<file path="src/rtl/mips_cpu_lsu_pkg.sv">
// ---------------------------------------------------------------------------
// mips_cpu_lsu_pkg
//   Shared types and helpers for the MIPS load/store unit.
//   - lsu_op_t    : 4-bit load/store operation encodings
//   - lsu_state_t : LSU sequencing states
//   - lane/shift constants used by the alignment datapath
//   - is_load / is_store / is_busy_state / misaligned helper functions
// ---------------------------------------------------------------------------
package mips_cpu_lsu_pkg;

    typedef enum logic [3:0] {
        OP_LB  = 4'h0,
        OP_LBU = 4'h1,
        OP_LH  = 4'h2,
        OP_LHU = 4'h3,
        OP_LW  = 4'h4,
        OP_LWL = 4'h5,
        OP_LWR = 4'h6,
        OP_SB  = 4'h8,
        OP_SH  = 4'h9,
        OP_SW  = 4'hA
    } lsu_op_t;

    typedef enum logic [2:0] {
        ST_IDLE   = 3'd0,
        ST_RD     = 3'd1,
        ST_WR     = 3'd2,
        ST_RMW_RD = 3'd3,
        ST_RMW_WR = 3'd4,
        ST_DONE   = 3'd5
    } lsu_state_t;

    localparam int WORD_W = 32;
    localparam int HALF_W = 16;
    localparam int BYTE_W = 8;

    function automatic logic is_load(input lsu_op_t op);
        return op inside {OP_LB, OP_LBU, OP_LH, OP_LHU, OP_LW, OP_LWL, OP_LWR};
    endfunction

    function automatic logic is_store(input lsu_op_t op);
        return op inside {OP_SB, OP_SH, OP_SW};
    endfunction

    // States in which the LSU owns the memory port and cannot take a request.
    function automatic logic is_busy_state(input lsu_state_t st);
        return st inside {ST_RD, ST_WR, ST_RMW_RD, ST_RMW_WR};
    endfunction

    // Halfword ops need a[0]==0, word ops need a[1:0]==0. LWL/LWR and byte
    // ops accept any alignment.
    function automatic logic misaligned(input lsu_op_t op, input logic [1:0] a);
        case (op)
            OP_LH, OP_LHU, OP_SH: return a[0];
            OP_LW, OP_SW:         return (a != 2'b00);
            default:              return 1'b0;
        endcase
    endfunction

endpackage

</file>
<file path="src/rtl/mips_cpu_lsu_align.sv">
// ---------------------------------------------------------------------------
// mips_cpu_lsu_align
//   Combinational data alignment for the LSU.
//   Ports:
//     op         in  : operation being executed
//     byte_off   in  : request address bits [1:0]
//     mem_word   in  : word returned by data memory (little-endian lanes)
//     rt_old     in  : previous rt value, merged by LWL/LWR
//     wdata      in  : store data (rt)
//     load_data  out : extended / merged load result
//     store_word out : word to write back (sub-word lanes replaced)
// ---------------------------------------------------------------------------
module mips_cpu_lsu_align
    import mips_cpu_lsu_pkg::*;
(
    input  lsu_op_t     op,
    input  logic [1:0]  byte_off,
    input  logic [31:0] mem_word,
    input  logic [31:0] rt_old,
    input  logic [31:0] wdata,
    output logic [31:0] load_data,
    output logic [31:0] store_word
);

    logic [4:0]  byte_shift;
    logic [4:0]  half_shift;
    logic [7:0]  byte_sel;
    logic [15:0] half_sel;

    always_comb begin
        byte_shift = {byte_off, 3'b000};
        half_shift = {byte_off[1], 4'b0000};
        byte_sel   = mem_word[byte_shift +: BYTE_W];
        half_sel   = mem_word[half_shift +: HALF_W];

        load_data = '0;
        case (op)
            OP_LB:  load_data = {{24{byte_sel[7]}}, byte_sel};
            OP_LBU: load_data = {24'h000000, byte_sel};
            OP_LH:  load_data = {{16{half_sel[15]}}, half_sel};
            OP_LHU: load_data = {16'h0000, half_sel};
            OP_LW:  load_data = mem_word;
            // LWL: memory bytes 0..k land in the top of rt, low bytes of rt kept.
            OP_LWL: begin
                case (byte_off)
                    2'd0:    load_data = {mem_word[7:0],  rt_old[23:0]};
                    2'd1:    load_data = {mem_word[15:0], rt_old[15:0]};
                    2'd2:    load_data = {mem_word[23:0], rt_old[7:0]};
                    default: load_data = mem_word;
                endcase
            end
            // LWR: memory bytes k..3 land in the bottom of rt, high bytes kept.
            OP_LWR: begin
                case (byte_off)
                    2'd0:    load_data = mem_word;
                    2'd1:    load_data = {rt_old[31:24], mem_word[31:8]};
                    2'd2:    load_data = {rt_old[31:16], mem_word[31:16]};
                    default: load_data = {rt_old[31:8],  mem_word[31:24]};
                endcase
            end
            default: load_data = '0;
        endcase

        store_word = mem_word;
        case (op)
            OP_SB:   store_word[byte_shift +: BYTE_W] = wdata[7:0];
            OP_SH:   store_word[half_shift +: HALF_W] = wdata[15:0];
            OP_SW:   store_word = wdata;
            default: store_word = mem_word;
        endcase
    end

endmodule

</file>
<file path="src/rtl/mips_cpu_lsu.sv">
// ---------------------------------------------------------------------------
// mips_cpu_lsu
//   Load/store unit between the execute stage and a word-wide data memory
//   without byte enables. Sub-word stores are done as read-modify-write.
//   Ports:
//     clk, reset (sync, active-low), clk_enable (0 freezes all state)
//     req_valid/req_op/req_addr/req_wdata/req_rt_old : request from execute
//     busy          : LSU cannot accept a request this cycle
//     resp_valid    : one-cycle completion pulse (in DONE)
//     resp_rdata    : load result, 0 for stores and errors
//     addr_error    : misaligned access flag, valid with resp_valid
//     mem_*         : word-aligned memory port (1-cycle read latency)
//     dbg_state     : current FSM state, for observation only
//
//   Handshake: a request is taken on a posedge where req_valid=1, busy=0 and
//   clk_enable=1. busy is low only in IDLE and DONE, so a new request can be
//   taken in the same cycle that resp_valid pulses. resp_valid is a single
//   cycle pulse with no back-pressure.
// ---------------------------------------------------------------------------
module mips_cpu_lsu
    import mips_cpu_lsu_pkg::*;
#(
    parameter int ADDR_W = 32,
    parameter int DATA_W = 32
) (
    input  logic              clk,
    input  logic              reset,
    input  logic              clk_enable,
    input  logic              req_valid,
    input  logic [3:0]        req_op,
    input  logic [ADDR_W-1:0] req_addr,
    input  logic [DATA_W-1:0] req_wdata,
    input  logic [DATA_W-1:0] req_rt_old,
    output logic              busy,
    output logic              resp_valid,
    output logic [DATA_W-1:0] resp_rdata,
    output logic              addr_error,
    output logic [ADDR_W-1:0] mem_address,
    output logic              mem_read,
    output logic              mem_write,
    output logic [DATA_W-1:0] mem_writedata,
    input  logic [DATA_W-1:0] mem_readdata,
    output lsu_state_t        dbg_state
);

    if (DATA_W != 32) begin : g_data_w_check
        $error("mips_cpu_lsu: DATA_W must be 32");
    end

    lsu_state_t        state_q, state_d;
    lsu_op_t           op_q, op_d;
    logic [ADDR_W-1:0] addr_q, addr_d;
    logic [DATA_W-1:0] wdata_q, wdata_d;
    logic [DATA_W-1:0] rt_old_q, rt_old_d;
    logic              err_q, err_d;

    logic [DATA_W-1:0] load_data;
    logic [DATA_W-1:0] store_word;
    logic              mem_write_c;
    lsu_op_t           req_op_e;

    assign req_op_e = lsu_op_t'(req_op);

    mips_cpu_lsu_align u_align (
        .op         (op_q),
        .byte_off   (addr_q[1:0]),
        .mem_word   (mem_readdata),
        .rt_old     (rt_old_q),
        .wdata      (wdata_q),
        .load_data  (load_data),
        .store_word (store_word)
    );

    // State and request registers. Reset takes priority over clk_enable.
    always_ff @(posedge clk) begin
        if (!reset) begin
            state_q  <= ST_IDLE;
            op_q     <= OP_LB;
            addr_q   <= '0;
            wdata_q  <= '0;
            rt_old_q <= '0;
            err_q    <= 1'b0;
        end else if (clk_enable) begin
            state_q  <= state_d;
            op_q     <= op_d;
            addr_q   <= addr_d;
            wdata_q  <= wdata_d;
            rt_old_q <= rt_old_d;
            err_q    <= err_d;
        end
    end

    // Next-state and request latch.
    always_comb begin
        state_d  = state_q;
        op_d     = op_q;
        addr_d   = addr_q;
        wdata_d  = wdata_q;
        rt_old_d = rt_old_q;
        err_d    = err_q;

        case (state_q)
            ST_IDLE, ST_DONE: begin
                if (req_valid) begin
                    op_d     = req_op_e;
                    addr_d   = req_addr;
                    wdata_d  = req_wdata;
                    rt_old_d = req_rt_old;
                    err_d    = misaligned(req_op_e, req_addr[1:0]);
                    if (misaligned(req_op_e, req_addr[1:0])) begin
                        state_d = ST_DONE;
                    end else if (is_load(req_op_e)) begin
                        state_d = ST_RD;
                    end else if (req_op_e == OP_SW) begin
                        state_d = ST_WR;
                    end else if (is_store(req_op_e)) begin
                        state_d = ST_RMW_RD;
                    end else begin
                        // Unassigned encoding: complete with no memory access.
                        state_d = ST_DONE;
                    end
                end else begin
                    state_d = ST_IDLE;
                end
            end
            ST_RD:     state_d = ST_DONE;
            ST_WR:     state_d = ST_DONE;
            ST_RMW_RD: state_d = ST_RMW_WR;
            ST_RMW_WR: state_d = ST_DONE;
            default:   state_d = ST_IDLE;
        endcase
    end

    // Outputs decoded from the registered state. Memory read data arrives
    // one cycle after mem_read, i.e. in DONE (loads) or RMW_WR (sub-word stores).
    always_comb begin
        busy          = is_busy_state(state_q);
        resp_valid    = 1'b0;
        resp_rdata    = '0;
        addr_error    = 1'b0;
        mem_address   = {addr_q[ADDR_W-1:2], 2'b00};
        mem_read      = 1'b0;
        mem_write_c   = 1'b0;
        mem_writedata = '0;

        case (state_q)
            ST_RD:     mem_read = 1'b1;
            ST_RMW_RD: mem_read = 1'b1;
            ST_WR: begin
                mem_write_c   = 1'b1;
                mem_writedata = wdata_q;
            end
            ST_RMW_WR: begin
                mem_write_c   = 1'b1;
                mem_writedata = store_word;
            end
            ST_DONE: begin
                resp_valid = 1'b1;
                addr_error = err_q;
                if (!err_q && is_load(op_q)) begin
                    resp_rdata = load_data;
                end
            end
            default: ;
        endcase
    end

    // Block the write on the very edge that reset is applied so an
    // abandoned store never reaches memory.
    assign mem_write = mem_write_c & reset;
    assign dbg_state = state_q;

endmodule

</file>
<file path="config.mk">
export PLATFORM = asap7
export DESIGN_NAME = mips_cpu_lsu
export DESIGN_NICKNAME = d
export VERILOG_FILES = /design/src/rtl/mips_cpu_lsu_pkg.sv /design/src/rtl/mips_cpu_lsu_align.sv /design/src/rtl/mips_cpu_lsu.sv
export SDC_FILE = /design/constraint.sdc
export NUM_CORES = 1
export LEC_CHECK = 0
export BUFFER_PORTS_ARGS = -buffer_cell BUFx4_ASAP7_75t_R
export CORE_MARGIN = 0.75
export CORE_UTILIZATION = 60
export CORNER = BC
export CTS_BUF_LIST = BUFx2_ASAP7_75t_R BUFx4_ASAP7_75t_R BUFx8_ASAP7_75t_R
export DETAILED_ROUTE_END_ITERATION = 10
export GPL_ROUTABILITY_DRIVEN = 0
export GPL_TIMING_DRIVEN = 0
export PLACE_DENSITY_LB_ADDON = 0.25
export SLEW_MARGIN = 40
export SYNTH_ARGS = -nofsm -noshare
export SYNTH_HDL_FRONTEND = slang
export SYNTH_SLANG_ARGS = --single-unit
</file>
<file path="constraint.sdc">
# times in ps, capacitances in fF
create_clock -name clk -period 590 [get_ports clk]
set_input_delay 88.5 -clock clk [delete_from_list [all_inputs] [get_ports clk]]
set_output_delay 88.5 -clock clk [all_outputs]
set_load 2 [all_outputs]
</file>
# Word level (Yosys, flattened, before mapping)

Cells that the tools add are included.

Bits in registers: 104
Output and inout bits: 104
Logic and storage cells: 80

Add/subtract/negate cells: 2
Eq/ne operators: 25
Shifts and indexed selects: 6
Mux-type cells: 22
Bitwise gates (word level): 1
Reduce and logical (&&, ||, !) cells: 18

Operators by type and width:

| kind                      | count |
|---|---|
| $pmux W32 S3              | 3 |
| $pmux W32 S7              | 1 |
| $bwmux W32                | 2 |
| $mux W32                  | 2 |
| $pmux W32 S2              | 1 |
| $shift A16 B7 Y32 const A | 1 |
| $shift A8 B7 Y32 const A  | 1 |
| $shiftx A16 B7 Y32        | 1 |
| $shiftx A32 B6 Y16        | 1 |
| $shiftx A32 B6 Y8         | 1 |
| $shiftx A8 B7 Y32         | 1 |
| $eq A4 B3 Y1 const B      | 6 |
| $eq A4 B4 Y1 const B      | 6 |
| $eq A4 B2 Y1 const B      | 4 |
| $mux W3                   | 5 |
| $neg A5 Y7                | 2 |
| $reduce_bool A7 Y1        | 2 |
| $pmux W3 S3               | 1 |
| $eq A4 B1 Y1 const B      | 2 |
| $logic_not A4 Y1          | 2 |
| $reduce_or A2 Y1          | 4 |
| $eq A3 B2 Y1 const B      | 2 |
| $eq A3 B3 Y1 const B      | 2 |
| $mux W1                   | 6 |
| 14 further kinds          | 15 |

# Longest topological paths before layout

Gate-level depths: netlist of the first run.

Word-level depth: 8
Mapped depth: 8
Depth with buffers taken out: 5

# Cells and area by module

A second synthesis of the first run with hierarchy kept.

Cells, all modules: 1,051
Area, all modules: 116.917 µm²

By module, submodules not included:

| module             | instances | cells an instance | area each (µm²) |
|---|---|---|---|
| mips_cpu_lsu       | 1         | 616               | 75.277 |
| mips_cpu_lsu_align | 1         | 435               | 41.640 |

# Worst setup path after synthesis of the first run

No wires, ideal clock.

Kind: input -> output
Start: input mem_readdata[7]
End: output resp_rdata[22]
Arrival time: 217.6 ps
Required time: 501.5 ps
Path slack: 283.9 ps
Stages on the path: 6
Buffers on the path: 1
Cell sequence: AND2x2 > AOI21x1 > AOI211x1 > BUFx6f > AO21x1 > OA21x2

Word-level cells in the longest chain between the ends: 4

RTL lines:

| element           | line                     | source |
|---|---|---|
| start, declared   | mips_cpu_lsu.sv:42       | `input logic [DATA_W-1:0] mem_readdata,` |
| $shiftx A32 B6 Y8 | mips_cpu_lsu_align.sv:33 | `byte_sel = mem_word[byte_shift +: BYTE_W];` |
| $pmux W32 S7      | mips_cpu_lsu_align.sv:37 | `case (op)` |
| $mux W32          | mips_cpu_lsu.sv:160      | `if (!err_q && is_load(op_q)) begin` |
| $mux W32          | mips_cpu_lsu.sv:146      | `case (state_q)` |
| end, declared     | mips_cpu_lsu.sv:36       | `output logic [DATA_W-1:0] resp_rdata,` |

No other way between the ends.

# Worst setup path in the final report of the first run

Start: register addr_q[0]
End: output resp_rdata[22]

Word-level cells in the longest chain between the ends: 5
Elaborated cells on any way between the ends: 9
Classes of those cells: eq/ne (2); shift (1); mux (5); reduce/logical (1)

RTL lines:

| element                                                   | line                     | source |
|---|---|---|
| start, declared                                           | mips_cpu_lsu.sv:52       | `logic [ADDR_W-1:0] addr_q, addr_d;` |
| start signal, assigned                                    | mips_cpu_lsu.sv:86       | `addr_q <= addr_d;` |
| branches (longest 2 deep; another with $shiftx A32 B6 Y8) | -                        |  |
| $pmux W32 S7 *                                            | mips_cpu_lsu_align.sv:37 |  |
| $mux W32 *                                                | mips_cpu_lsu.sv:160      |  |
| $mux W32 *                                                | mips_cpu_lsu.sv:146      |  |

Mark *: on every way between the ends.

==> impl_results.md, run 1 <==
* Run status: finished clean
* GRT Overall Usage at 18.18%
* Largest net degree at the start of global routing at 20
* Area grow syn2layout at 25.53%
* #FFs+latches synth at 104
* CP startpoint kind: flop
* Hold Fails Final Rpt at 0
* Post-route DRC at 0
* Global-route wire length before repair at 5.230 mm
* Die X at 15.23 um
* Boundary pin count at 240
* Placed inst area at 140.2 um^2
* Flop2flop setup slack at 385 ps
* Hold Startpoint: clk_enable
* Pwr/cell area at 6193 nW/um^2
* Yosys cell types at 36
* Final Routed Wirelength at 3.520 mm
* Diodes inserted at 0
* Final Net Count at 1379
* DRT iter0 DRCs at 380
* Syn Std Cell Area at 113.2 um^2
* Setup bufs post-CTS at 0
* Final setup violation count at 0
* Final min period at 369.5 ps
* Die H at 15.23 um
* CP Class: flop to output port
* Hold Buf Count CTS at 0
* Root Buffer: BUFx4
* Share of post-route cells with drive strength above 1 at 51.28%
* Clk_skew at 5.860 ps
* Tcrit/Tclk final at 62.62%
* Max_cap viols at 0
* RSZ-0062 raised after global routing: no
* Max Clock Freq at 2707 MHz
* Full die area at 232.1 um^2
* Core box area at 185.2 um^2
* Synthesized instance count at 995
* Post-Route Setup TNS at 0 ps
* Worst-Skew Late Latency at 54 ps
* Avg Cell Area, Syn at 0.1138 um^2
* Drt wl/cell at 2.611 um
* TritonCTS sink count at 104
* Num CTS Buffers at 9
* LEAKAGE at 95.28 nW
* Worst slew margin at 72.44%
* First-pass iteration count of the detailed router at 5
* Max Transition Viols Final at 0
* Tightest Pin Transition at 88.20 ps
* DP HPWL at 2.787 mm
* Vias at 11220
* Bufs on Longest Clock Path at 2
* Drt via density at 8.321
* GR Overflow Total at 0
* Number of global-route vias before repair at 10270
* Starting Density at 61.13%
* Worst-path clk slew at 28 ps
* Critical path endpoint category: output port
* Final ANT Viol Nets at 0
* PortBufs at 236
* CTS H-tree lvls at 3
* Warning count from the yosys run at 1
* Register area share after synthesis at 26.79%
* Worst endpoint required time at 501 ps
* CP startpoint: addr_q[0]
* Tightest Hold Check Type: input port to flop
* Final instance area at 142.1 um^2
* R2R Path Start: dbg_state[2]
* CTS tree: done
* # resized after CTS at 0
* Filler Cell Count at 1005
* Max VDD drop at 2.809 mV
* Rows at 50
* Critical Path Fanout Max at 10
* Hold_ws at 55.92 ps
* Critical Path AT at 281 ps
[through the flow]
step	setup slack (ps)	power [mW]	cells	utilization (%)
after CTS	224.9	0.8726	1348	76.73
after floorplan	283.9	0.6213	996	-
after global placement	227.3	0.7248	1332	75.73
after global routing	213.4	0.8982	1348	76.73
final	220.5	0.8799	1348	76.73
after detailed placement	227.2	0.7283	1332	75.73
[sequential cells by signal, indices dropped and copies added, names as in the netlist]
| register | flops |
|---|---|
| wdata_q | 32 |
| dbg_state | 3 |
| err_q | 1 |
| addr_q | 32 |
| op_q | 4 |
| rt_old_q | 32 |
[cells in the final DEF, fill, tap and decap left out, types with 2 or more instances in the layout]
| cell | count |
|---|---|
| BUFx4 | 245 |
| OA211x2 | 133 |
| AO21x1 | 130 |
| INVx1 | 126 |
| BUFx2 | 114 |
| DFFHQNx1 | 104 |
| NAND2x1 | 79 |
| OA21x2 | 49 |
| AND2x2 | 35 |
| AOI21x1 | 34 |
| AO222x2 | 23 |
| AO32x1 | 23 |
| OR3x1 | 20 |
| AO22x1 | 16 |
| AO221x1 | 16 |
| AND3x1 | 14 |
| NOR2x1 | 12 |
| AND4x1 | 11 |
| BUFx3 | 10 |
| OAI21x1 | 9 |
| OA222x2 | 7 |
| INVx2 | 4 |
| OR4x1 | 4 |
| BUFx6f | 3 |
| AOI211x1 | 3 |
| XNOR2x2 | 3 |
| OR2x2 | 2 |
| OR5x1 | 2 |
| OAI22x1 | 2 |
| TIELOx1 | 2 |
| INVx6 | 2 |
[power breakdown]
part / total [mW] / internal [mW] / switching [mW]
clock network: 0.154 / 0.0478 / 0.107
logic: 0.401 / 0.205 / 0.196
registers: 0.324 / 0.307 / 0.0180
[Yosys cell counts]
library cell | n | area [um^2]
AND2x2 | 35 | 3.062
AND3x1 | 14 | 1.225
AND4x1 | 11 | 1.123
AND5x1 | 1 | 0.1166
AO21x1 | 130 | 11.37
AO221x1 | 16 | 2.333
AO222x2 | 23 | 4.024
AO22x1 | 16 | 2.100
AO32x1 | 23 | 2.683
AO33x2 | 1 | 0.1458
AOI211x1 | 3 | 0.5249
AOI21x1 | 34 | 3.966
BUFx2 | 114 | 8.311
BUFx3 | 10 | 0.8748
BUFx4f | 1 | 0.1166
BUFx6f | 3 | 0.4374
DFFHQNx1 | 104 | 30.33
INVx1 | 126 | 5.511
INVx2 | 3 | 0.1750
MAJx2 | 1 | 0.1312
NAND2x1 | 79 | 6.911
NOR2x1 | 12 | 1.050
OA211x2 | 133 | 15.51
OA21x2 | 49 | 5.001
OA222x2 | 7 | 1.225
OA31x2 | 1 | 0.2187
OAI21x1 | 9 | 1.050
OAI22x1 | 2 | 0.2916
OR2x2 | 2 | 0.1750
OR3x1 | 20 | 1.750
OR4x1 | 4 | 0.4082
OR4x2 | 1 | 0.1166
OR5x1 | 2 | 0.2333
TIELOx1 | 1 | 0.04374
XNOR2x2 | 3 | 0.4811
XOR2x2 | 1 | 0.1604
[routing by layer]
layer / track usage, % / wire length [um]
M2: 37.79 / 1023
M3: 35.91 / 1604
M4: 7.675 / 615
M5: 7.709 / 274
M6: 0 / 1
M7: 0 / 0
[cell type report]
class                      count  area, um^2  area share (%)
multi-input combinational    633       67.39           47.43
sequential                   104       30.33           21.34
timing repair buffer         236       24.09           16.95
buffer                       128       9.739           6.855
inverter                     129       5.686           4.002
tap                          100       2.916           2.052
clock inverter                 7      0.9331          0.6567
clock buffer                   9      0.9185          0.6465
tie                            2     0.08748         0.06157
[critical path, stage by stage, from the launching register on]
cell and delay (ps):
DFFHQNx1 54, BUFx2 30, AND2x2 19, AOI211x1 42
BUFx6f 31, AO21x1 17, OA21x2 16, BUFx4 19
[final timing paths]
path                                        to  cells after the start
worst max register to register    rt_old_q[15]                      6
worst min register to register     rt_old_q[6]                      2
worst min-delay path              dbg_state[1]                      3
worst max-delay path            resp_rdata[22]                      7
[logic make-up (layout without fill, tap and decap cells)]
logic type,Yosys count,in the layout,synth area share (%)
and+or+nand+nor,181,181,14.29
buffers and inverters,257,509,13.63
DFF,104,104,26.79
xor gates and xnor gates,4,4,0.5668
other,1,2,0.03864
adders and majority gates,1,1,0.1159
AOI/OAI and AO/OA,447,447,44.57
Power figures use the tool's default switching activity.
==> run 2: changes to the inputs <==
- CORE_UTILIZATION: 60 -> 50
- clock period: 590 -> 310 ps (I/O delays scaled with it)
==> impl_results.md, run 2 (same netlist as run 1, synthesis figures left out) <==
* Run status: finished clean
* Area grow syn2layout at 28.33%
* GR Overflow Total at 0 (unchanged)
* Pint at 1.086 mW (+94%)
* Most common cell after layout, fill and taps aside: BUFx4
* Pwr/cell area at 11770 nW/um^2 (+90%)
* Worst setup path endpoint: resp_rdata[24]
* GRT Overall Usage at 15.67% (-2.5 points)
* Tcrit/Tclk final at 98.99%
* DRT iter0 DRCs at 429 (+13%)
* Worst-path clk slew at 29 ps (about the same)
* Flop2flop setup slack at 98 ps (-287 ps)
* Root Buffer: BUFx4
* Critical path endpoint category: output port
* Number of global-route vias before repair at 10150 (-1.1%)
* Tightest Hold Check Type: input port to flop
* CTS H-tree lvls at 3 (unchanged)
* Clk pwr share at 17.5% (about the same)
* Fin util at 65.15% (-12 points)
* Critical Path Fanout Max at 11 (+1)
* Psw at 623.4 uW (+95%)
* DP HPWL at 2.882 mm (+3.4%)
* Placed inst area at 140.5 um^2 (+0.21%)
* RSZ-0062 raised after global routing: yes
* Full die area at 273.7 um^2 (+18%)
* LEAKAGE at 99.18 nW (+4.1%)
* CP startpoint: addr_q[1]
* Share of post-route cells with drive strength above 1 at 53.49% (+2.2 points)
* Seq pwr share at 36.1% (-0.8 points)
* Rows at 55 (+10%)
* Bufs on Longest Clock Path at 2 (unchanged)
* TritonCTS sink count at 104 (unchanged)
* Die H at 16.55 um (+8.6%)
* Inst Count DP at 1342 (+0.75%)
* Post-route DRC at 0 (unchanged)
* Clk_skew at 5.737 ps (-0.1237 ps)
* Final setup violation count at 0 (unchanged)
* Non-Filler Instances at 1372 (+1.8%)
* Sw Share at 36.46% (+0.057 points)
* Final min period at 306.9 ps
* Tot Pwr at 1.710 mW (+94%)
* Max VDD drop at 4.727 mV (+68%)
* Worst-Skew Late Latency at 54 ps (about the same)
* Diodes inserted at 0 (unchanged)
* Hold Buf Count CTS at 0 (unchanged)
* Max Clock Freq at 3259 MHz
* CP Class: flop to output port
* CTS tree: done
* Worst slew margin at 84.95% (+13 points)
* Die X at 16.55 um (+8.6%)
* RR Endpoint: rt_old_q[20]
* Drt wl/cell at 2.689 um (+3.0%)
* Tightest Pin Transition at 48.16 ps (-40.04 ps)
* Max Transition Viols Final at 0 (unchanged)
* PortBufs at 236 (unchanged)
* Post-Route Setup TNS at 0 ps (unchanged)
* CP startpoint kind: flop
* Filler Cell Count at 1299 (+29%)
* Final Routed Wirelength at 3.689 mm (+4.8%)
* Worst endpoint required time at 264 ps (-238 ps)
* Drt via density at 8.261 (-0.72%)
* Boundary pin count at 240 (unchanged)
* Comb power frac at 46.3% (+0.7 points)
* Max_cap viols at 0 (unchanged)
* Final Net Count at 1393 (+1.0%)
* Num CTS Buffers at 9 (unchanged)
* First-pass iteration count of the detailed router at 6 (+1)
* Biggest regs: addr_q x32, rt_old_q x32, wdata_q x32
* Commonest non-fill, non-tap cells in the layout: BUFx4 (245), OA211x2 (133), AO21x1 (125)
* R2R Path Start: dbg_state[0]
* Core box area at 222.9 um^2 (+20%)
* Global-route wire length before repair at 5.433 mm (+3.9%)
* Starting Density at 50.77% (-10 points)
* Critical Path AT at 260 ps (-21 ps)
* Largest net degree at the start of global routing at 20 (unchanged)
* Worst reg-to-reg path cell count at 6 (unchanged)
* Final instance area at 145.2 um^2 (+2.2%)
* Hold Fails Final Rpt at 0 (unchanged)
* Vias at 11330 (+1.0%)
* Final ANT Viol Nets at 0 (unchanged)
run 2: cell type report:
class	count	area, um^2	share of cell area (%)
Tap cell	110	3.208	2.208
Tie cell	2	0.08748	0.06023
Buffer	126	10.40	7.157
Inverter	129	5.730	3.945
Sequential cell	104	30.37	20.91
Timing Repair Buffer	252	25.57	17.61
Multi-Input combinational cell	633	67.80	46.68
Clock inverter	7	1.166	0.8031
Clock buffer	9	0.9185	0.6324
run 2: power groups by stage:
stage / combinational (mW) / sequential, mW / clock (mW)
detailed placement: 0.753 / 0.637 / 0
global route: 0.814 / 0.621 / 0.314
finish: 0.792 / 0.618 / 0.300
global placement: 0.749 / 0.637 / 0
floorplan: 0.551 / 0.632 / 0
CTS: 0.764 / 0.617 / 0.300
run 2: worst min path at each step:
stage / start / to / cells after the start
finish: clk_enable / dbg_state[1] / 3
global route: clk_enable / dbg_state[1] / 3
CTS: clk_enable / dbg_state[1] / 3
detailed placement: dbg_state[1] / dbg_state[1] / 2
global placement: dbg_state[1] / dbg_state[1] / 2
floorplan: reset / dbg_state[2] / 2
run 2: critical path, cell delays in order, from the launching register on:
cell and delay (ps):
DFFHQNx1 40, BUFx6f 18, BUFx12f 15, BUFx12f 16, AND2x2 17, AOI21x1 14
AOI21x1 14, AO222x2 34, OA21x2 17, BUFx4 19
run 2: routing by layer:
layer	wire, um	up-vias	global-route usage, %
M6	0	0	0
M1	-	4101	-
M3	1721	1185	30.95
M2	1182	5804	33.71
M5	224	0	6.314
M7	0	-	0
M4	561	244	5.618
run 2: stage by stage:
| stage | setup WS, ps | hold WS [ps] |
|---|---|---|
| global route | -0.6840 | 10.48 |
| finish | 3.130 | 12.67 |
| CTS | -0.8273 | 12.49 |
| detailed placement | 26.00 | 57.20 |
| global placement | 27.18 | 57.31 |
| floorplan | 80.79 | 50.52 |
run 2: repair_timing:
item,4_1_cts,5_1_grt
setup buffers,4,11
endpoints found under the setup margin,59,61
resized for setup,21,32
hold endpoints to repair,0,0
pin swaps,2,3
cloned,1,0
==> run 3: changes to the inputs <==
- CORE_UTILIZATION: 50 -> 56
- HOLD_SLACK_MARGIN: not set -> 8.0
- SETUP_SLACK_MARGIN: not set -> 50.0
- clock period: 310 -> 340 ps (I/O delays scaled with it)
==> impl_results.md, run 3 (same netlist as run 1, synthesis figures left out) <==
* Rows at 52 (-5.5%)
* Worst hold path depth at 2 (-1)
* Full die area at 247.0 um^2 (-9.8%)
* Worst endpoint required time at 289 ps (+25 ps)
* Worst slew margin at 83.29% (-1.7 points)
* Most common cell after layout, fill and taps aside: BUFx4
* GR Overflow Total at 0 (unchanged)
* Root Buffer: BUFx4
* Worst reg-to-reg path cell count at 6 (unchanged)
* Critical Path AT at 257 ps (-3 ps)
* Crit-path most repeated cell: BUFx6f
* Final Routed Wirelength at 3.823 mm (+3.6%)
* Final ANT Viol Nets at 0 (unchanged)
* Clk pwr share at 17.6% (about the same)
* Hold Startpoint: req_addr[4]
* Area grow syn2layout at 34.97%
* CTS tree: done
* Critical path endpoint category: output port
* Run status: finished clean
* Max VDD drop at 3.635 mV (-23%)
* First-pass iteration count of the detailed router at 4 (-2)
* Die X at 15.72 um (-5.0%)
* Max_cap viols at 0 (unchanged)
* Num CTS Buffers at 9 (unchanged)
* RR Endpoint: rt_old_q[28]
* Starting Density at 56.76% (+6.0 points)
* Critical Path Fanout Max at 8 (-3)
* Hold path endpoint: addr_q[4]
* Tcrit/Tclk final at 90.58%
* CTS H-tree lvls at 3 (unchanged)
* Inst Count DP at 1336 (-0.45%)
* Hold_ws at 20.49 ps (+7.820 ps)
* RSZ-0062 raised after global routing: yes
* LEAKAGE at 112.7 nW (+14%)
* Number of global-route vias before repair at 10580 (+4.2%)
* Area of the multi-input gates at 68.69 um^2 (+1.3%)
* Max Clock Freq at 3247 MHz
* Pint at 1.056 mW (-2.8%)
* CP startpoint kind: flop
* Flop2flop setup slack at 139 ps (+41 ps)
* Share of post-route cells with drive strength above 1 at 56.03% (+2.5 points)
* Placed inst area at 140.3 um^2 (-0.12%)
* Sw Share at 35.50% (-0.96 points)
* Seq pwr share at 34.4% (-1.7 points)
* Worst-path clk slew at 27 ps (-2 ps)
* Core box area at 199.4 um^2 (-11%)
* TritonCTS sink count at 104 (unchanged)
* Bufs on Longest Clock Path at 2 (unchanged)
* Final instance area at 152.8 um^2 (+5.2%)
* Largest net degree at the start of global routing at 19 (-5.0%)
* Hold Fails Final Rpt at 0 (unchanged)
* Vias at 11840 (+4.4%)
* Psw at 581.3 uW (-6.8%)
* Final min period at 308.0 ps
* CP Cell Sequence: BUFx6f -> NAND2x1 -> OA211x2 -> AOI211x1 -> BUFx6f -> BUFx12f -> AO21x1 -> OA21x2 -> BUFx6f
* Biggest regs: addr_q x32, rt_old_q x32, wdata_q x32
* Boundary pin count at 240 (unchanged)
* Diodes inserted at 0 (unchanged)
* Pwr/cell area at 10720 nW/um^2 (-9.0%)
* DP HPWL at 2.837 mm (-1.6%)
* Die H at 15.72 um (-5.0%)
* CP max stage delay at 58 ps (+17 ps)
* Filler Cell Count at 1022 (-21%)
* DRT iter0 DRCs at 460 (+7.2%)
* R2R Path Start: dbg_state[2]
* GRT Overall Usage at 17.96% (+2.3 points)
* Global-route wire length before repair at 5.499 mm (+1.2%)
* CP Class: flop to output port
* Final Net Count at 1416 (+1.7%)
* Drt via density at 8.521 (+3.1%)
* Drt wl/cell at 2.752 um (+2.4%)
* Commonest non-fill, non-tap cells in the layout: BUFx4 (207), OA211x2 (133), AO21x1 (125)
* Comb power frac at 48.0% (+1.7 points)
* Post-route DRC at 0 (unchanged)
* Final setup violation count at 0 (unchanged)
* Clk_skew at 3.510 ps (-2.226 ps)
* Non-Filler Instances at 1389 (+1.2%)
* Tightest Hold Check Type: input port to flop
* Tightest Pin Transition at 53.48 ps (+5.322 ps)
* Post-Route Setup TNS at 0 ps (unchanged)
* Register Area at 30.36 um^2 (about the same)
* Max Transition Viols Final at 0 (unchanged)
* Slowest CP cell: DFFHQNx2
* Worst-Skew Late Latency at 52 ps (-2 ps)
* PortBufs at 236 (unchanged)
-- run 3: cell types whose count changed in the layout (fill, tap and decap cells not counted), sizes merged --
cell / before / now
BUF: 387 / 412
CKINVDC: 2 / 1
INV: 134 / 133
-- run 3: worst max path at each step --
stage	from	endpoint	slack [ps]	cells after the start
after global routing	addr_q[0]	mem_writedata[24]	30	7
final	addr_q[0]	resp_rdata[22]	32	9
after floorplan	addr_q[0]	resp_rdata[22]	106	6
after global placement	mem_readdata[7]	resp_rdata[22]	49	8
after detailed placement	mem_readdata[7]	resp_rdata[22]	49	8
after CTS	addr_q[0]	resp_rdata[22]	39	9
-- run 3: through the flow --
| step | setup WS [ps] | utilization (%) | power (mW) |
|---|---|---|---|
| after floorplan | 106.3 | - | 1.078 |
| final | 32.03 | 76.62 | 1.637 |
| after detailed placement | 49.16 | 70.39 | 1.266 |
| after global routing | 29.74 | 76.62 | 1.665 |
| after CTS | 39.24 | 75.05 | 1.595 |
| after global placement | 48.60 | 70.39 | 1.260 |
-- run 3: layout make-up --
| class | count | share of cell area, % |
|---|---|---|
| Multi-Input combinational cell | 633 | 44.96 |
| Sequential cell | 104 | 19.87 |
| Buffer | 128 | 8.609 |
| Clock buffer | 11 | 0.8303 |
| Inverter | 129 | 3.779 |
| Tie cell | 2 | 0.05726 |
| Timing Repair Buffer | 273 | 19.41 |
| Clock inverter | 5 | 0.4963 |
| Tap cell | 104 | 1.985 |
-- run 3: repair_timing --
| action | CTS | global route |
|---|---|---|
| pin swaps | 51 | 56 |
| hold buffers | 0 | 0 |
| setup buffers | 25 | 2 |
| setup endpoints to repair | 64 | 64 |
| gates cloned | 5 | 5 |
| resized for setup | 149 | 88 |
-- run 3: power by group through the flow --
stage	combinational [mW]	sequential [mW]	clock (mW)
4_1_cts	0.747	0.562	0.286
6_report	0.786	0.563	0.289
5_1_grt	0.803	0.565	0.297
3_5_place_dp	0.686	0.580	0
3_3_place_gp	0.680	0.580	0
2_1_floorplan	0.502	0.576	0
-- run 3: metal layers --
layer / up-vias / track usage (%) / wire [um]
M6: 0 / 0 / 6
M2: 5873 / 36.85 / 1088
M3: 1449 / 36.13 / 1762
M5: 12 / 7.874 / 291
M1: 4147 / - / -
M7: - / 0 / 0
M4: 354 / 7.051 / 675
-- run 3: critical path: cells and delay by family (launching register included) --
kind                   cells  cell delay (ps)
buffers and inverters      4               68
DFF                        1               58
AOI/OAI and AO/OA          4               66
and+or+nand+nor            1                7
